[src/rtl/dcache_sram.sv]
// dcache_sram: dcache frame store with a fixed multi-cycle request/ACCESS handshake.
module dcache_sram #(
  parameter int INDEX_W = 3,
  parameter int IDX_LSB = 3,
  parameter int FRAME_W = 92,
  parameter int LAT     = 2
) (
  input  logic               CLK,
  input  logic               RST,
  input  logic               sramREN,
  input  logic               sramWEN,
  input  logic [31:0]        sramaddr,
  input  logic [FRAME_W-1:0] sramstore,
  output logic [1:0]         sramstate,
  output logic [FRAME_W-1:0] cacheline
);
  typedef enum logic [1:0] {IDLE = 2'd0, WAIT = 2'd1, DONE = 2'd2, ERR = 2'd3} state_t;
  state_t state, next;
  logic [3:0] cnt;
  logic op;
  logic [INDEX_W-1:0] idx, cur_idx;
  logic [FRAME_W-1:0] wdata;
  logic [FRAME_W-1:0] mem [2**INDEX_W];
  logic both, none, unused_addr;
  assign cur_idx = sramaddr[IDX_LSB +: INDEX_W];
  assign both = sramREN & sramWEN;
  assign none = ~(sramREN | sramWEN);
  assign unused_addr = ^sramaddr;
  assign sramstate = state;
  // Both-high wins over an abort while waiting: a protocol error is always reported.
  always_comb begin
    next = IDLE;
    if (state == IDLE)
      next = both ? ERR : none ? IDLE : WAIT;
    else if (state == WAIT)
      next = both ? ERR
           : (none || sramWEN != op || cur_idx != idx) ? IDLE
           : (cnt == 4'(LAT)) ? DONE : WAIT;
  end
  always_ff @(posedge CLK or posedge RST) begin
    if (RST) begin
      state <= IDLE;
      cnt <= '0;
      op <= 1'b0;
      idx <= '0;
      wdata <= '0;
      cacheline <= '0;
      for (int i = 0; i < 2**INDEX_W; i++) mem[i] <= '0;
    end else begin
      state <= next;
      if (state == IDLE && next == WAIT) begin
        cnt <= 4'd1;
        op <= sramWEN;
        idx <= cur_idx;
        wdata <= sramstore;
      end else if (state == WAIT && next == WAIT) begin
        cnt <= cnt + 4'd1;
      end
      if (next == DONE) begin
        if (op) mem[idx] <= wdata;
        cacheline <= op ? wdata : mem[idx];
      end
    end
  end
endmodule
[config.mk]
export PLATFORM = ihp-sg13g2
export DESIGN_NAME = dcache_sram
export DESIGN_NICKNAME = d
export VERILOG_FILES = /design/src/rtl/dcache_sram.sv
export SDC_FILE = /design/constraint.sdc
export NUM_CORES = 2
export LEC_CHECK = 0
export BUFFER_PORTS_ARGS = -buffer_cell sg13g2_buf_2
export CAP_MARGIN = 20
export CORE_AREA = 18 18 398 401
export CTS_BUF_LIST = sg13g2_buf_4
export CTS_CLUSTER_SIZE = 7
export DETAILED_ROUTE_END_ITERATION = 12
export DIE_AREA = 0 0 416 419
export HOLD_SLACK_MARGIN = 0.08
export PLACE_DENSITY = 0.78
export SLEW_MARGIN = 10
export SYNTH_ARGS = -nofsm -noshare
export SYNTH_HDL_FRONTEND = slang
export SYNTH_SLANG_ARGS = --single-unit
export TNS_END_PERCENT = 20
[constraint.sdc]
create_clock -name CLK -period 17.9 [get_ports CLK]
set_input_delay 1.79 -clock CLK [delete_from_list [all_inputs] [get_ports CLK]]
set_output_delay 1.79 -clock CLK [all_outputs]
set_load 0.02 [all_outputs]
==> results.sh <==
export IMPL_grt_pass1_vias=30300
export IMPL_layout_commonest_cell="mux2_1"
export IMPL_power_density_nw_per_um2=56.0
export IMPL_die_area_um2=174000
export IMPL_core_region_area_um2=145000
export IMPL_drv_fanout=1
export IMPL_cts_hold_buffers_added=0
export IMPL_end_kind="flop"
export IMPL_tritoncts="done"
export IMPL_internal_power_w=0.00360
export IMPL_ir_drop_mv=0.954
export IMPL_post_route_period_util=0.237
export IMPL_ios=222
export IMPL_yosysWarnings=1
export IMPL_dr_pass1_iters=5
export IMPL_cts_inserted_buffers=205
export IMPL_routed_wl_mm=161
export IMPL_grt_max_degree=17
export IMPL_power_leakage_nw=4330
export IMPL_drv_cap=0
export IMPL_maxSlewHeadroom=0.660
export IMPL_num_vias=28700
export IMPL_via_per_inst=7.05
export IMPL_ff2ff_setup_slack_ps=14560
export IMPL_gp_congestion=0.481
export IMPL_ant_nets=0
export IMPL_tap_cells=0
export IMPL_nNetsFinal=4108
export IMPL_register_area_um2=45600
export IMPL_failed_checks="fanout limit"
export IMPL_drc=0
export IMPL_final_cell_mix="1,033 x mux2_1, 930 x dfrbpq_1, 600 x buf_1, 245 x o21ai_1, 209 x buf_4"
export IMPL_crit_required_ps=18390
export IMPL_cts_resized=0
export IMPL_critPathArrivalTime_ps=4730
export IMPL_setup_viol=0
export IMPL_critPathKind="primary input to flop"
export IMPL_n_fill_cell=7082
export IMPL_cts_sinks=930
export IMPL_die_y_um=419
export IMPL_portBuffers=192
export IMPL_clkPwrFrac=0.207
export IMPL_wl_per_cell_um=39.5
export IMPL_worstRegToRegCells=9
export IMPL_fp_dieW_um=416
export IMPL_p_seq_frac=0.628
export IMPL_holdPathStages=2
export IMPL_drive_gt1_frac=0.104
export IMPL_multiInputGateArea_um2=28700
export IMPL_ctsLongestPathBuffers=4
export IMPL_postCtsSetupRepairBufs=0
export IMPL_syn_num_nets=3486
export IMPL_hold_viol_final=0
export IMPL_htreeDepth=5
export IMPL_start_util=0.545
export IMPL_grt_pass1_wl_mm=239
export IMPL_cts_root_buf="buf_4"
export IMPL_worst_pin_slew_ps=853
export IMPL_grt_overflow=0
export IMPL_num_rows=101
export IMPL_synth_seq_cells=930
export IMPL_synth_cell_types=33
export IMPL_skew_ps=34.9
export IMPL_holdPathEnd="cacheline[67]"
export IMPL_first_iter_violations=1671
export IMPL_fmax_mhz=236
export IMPL_hpwl_mm=118
export IMPL_post_route_min_period_ps=4240
export IMPL_clk_latency_ps=630
export IMPL_p_switching_w=0.00110
export IMPL_antenna_found_initial=0
export IMPL_r2r_end="mem[364]"
export IMPL_clk_pin_slew_ps=40
export IMPL_crit_path_start_kind="primary input"
export IMPL_syn_area_um2=79000
export IMPL_r2r_start="idx[1]"
export IMPL_num_antenna_cells=0
export IMPL_p_comb_frac=0.165
export IMPL_worstHoldStart="cacheline[67]"
export IMPL_syn2layout_area_growth_pct=6.51
export IMPL_utilization=0.580
export IMPL_report_final_slew_viol_count=0
export IMPL_final_setup_tns_ps=0
export IMPL_rsz0062_at_grt="false"
export IMPL_hold_path_class="flop to flop"
export IMPL_syn_area_per_cell_um2=23.5
export IMPL_grt_usage=0.117
export IMPL_cp_max_fo=8
export IMPL_swShare=0.234
export IMPL_synthCells=3358
export IMPL_yosysSeqAreaShare=0.577
export IMPL_outcome="finished with violations"
==> per-stage QoR <==
stage | setup slack (ps) | std cells | cell area [um2] | power [W] | hold slack (ps)
after CTS | 13790 | 4075 | 84100 | 0.00469 | 297
after detailed placement | 13120 | 3773 | 80500 | 0.00376 | 285
after global routing | 13630 | 4075 | 84100 | 0.00485 | 315
after floorplan | 329 | 3358 | 79000 | 0.00361 | 295
after global placement | 13140 | 3773 | 80500 | 0.00375 | 282
final | 13660 | 4075 | 84100 | 0.00471 | 297
==> synth_stat cells, drive strengths merged <==
cell type | number | area share
a21o | 38 | 0.0061
a21oi | 107 | 0.012
a221oi | 92 | 0.017
a22oi | 121 | 0.017
and2 | 59 | 0.0068
and3 | 4 | 0.00064
and4 | 2 | 0.00037
buf | 377 | 0.058
dfrbpq | 930 | 0.58
inv | 41 | 0.0028
mux2 | 1033 | 0.24
mux4 | 7 | 0.0034
nand2 | 60 | 0.0055
nand2b | 87 | 0.010
nand3 | 61 | 0.0070
nand3b | 4 | 0.00064
nand4 | 3 | 0.00041
nor2 | 17 | 0.0016
nor2b | 34 | 0.0039
nor3 | 8 | 0.00092
nor4 | 7 | 0.0011
o21ai | 245 | 0.028
or2 | 8 | 0.00092
or3 | 6 | 0.00096
or4 | 2 | 0.00037
xnor2 | 3 | 0.00055
xor2 | 2 | 0.00037
==> registers in the layout (all words and copies together) (netlist names) <==
signal	cells
idx	3
op	1
wdata	92
cacheline	92
cnt	4
sramstate	2
mem	736
==> routing by layer <==
metal | GRT usage | wire [um] | vias to the layer above | part of all wire
Metal1 | - | - | 14200 | -
Metal2 | 0.267 | 78700 | 13800 | 0.49
Metal3 | 0.202 | 76600 | 731 | 0.48
Metal4 | 0.00303 | 5300 | 20 | 0.033
Metal5 | 0.000507 | 229 | - | 0.0014
==> area by class of cell <==
type                    instances  area share
flip-flops and latches        930       0.542
clock inverters                93     0.00664
clock buffers                 209      0.0361
repair buffers                792      0.0725
inverters                      41     0.00267
multi-input cells            2010       0.341
==> power groups by stage <==
stage	Sequential, W	Combinational (W)	Clock, W
after floorplan	0.00309	0.000518	0
after global placement	0.00299	0.000760	0
after detailed placement	0.00299	0.000766	0
after CTS	0.00296	0.000769	0.000961
after global routing	0.00296	0.000841	0.00105
final	0.00295	0.000778	0.000976
==> logic make-up (layout without fill, tap and decap cells) <==
family,Yosys count,after routing,share of synthesized area
simple gates,362,362,0.0411
compound gates,603,603,0.0801
flops,930,930,0.577
xor+xnor,5,5,0.000919
buf+inv,418,1135,0.0604
mux,1040,1040,0.241
==> how the worst max path moves through the flow <==
stage,startpoint,end,depth (start not counted)
after floorplan,RST,cacheline[0],1
after global placement,sramaddr[4],mem[364],10
after detailed placement,sramaddr[4],mem[364],10
after CTS,sramaddr[4],mem[364],10
after global routing,sramaddr[4],mem[364],10
final,sramaddr[4],mem[364],10
==> critical path, stage by stage <==
cell	delay, ps
buf_2	60
xnor2_1	90
nand4_1	320
nor4_2	610
and2_1	380
buf_1	360
buf_1	290
buf_1	340
buf_1	260
mux2_1	200
Note: power is estimated with default switching activity, not from simulation.
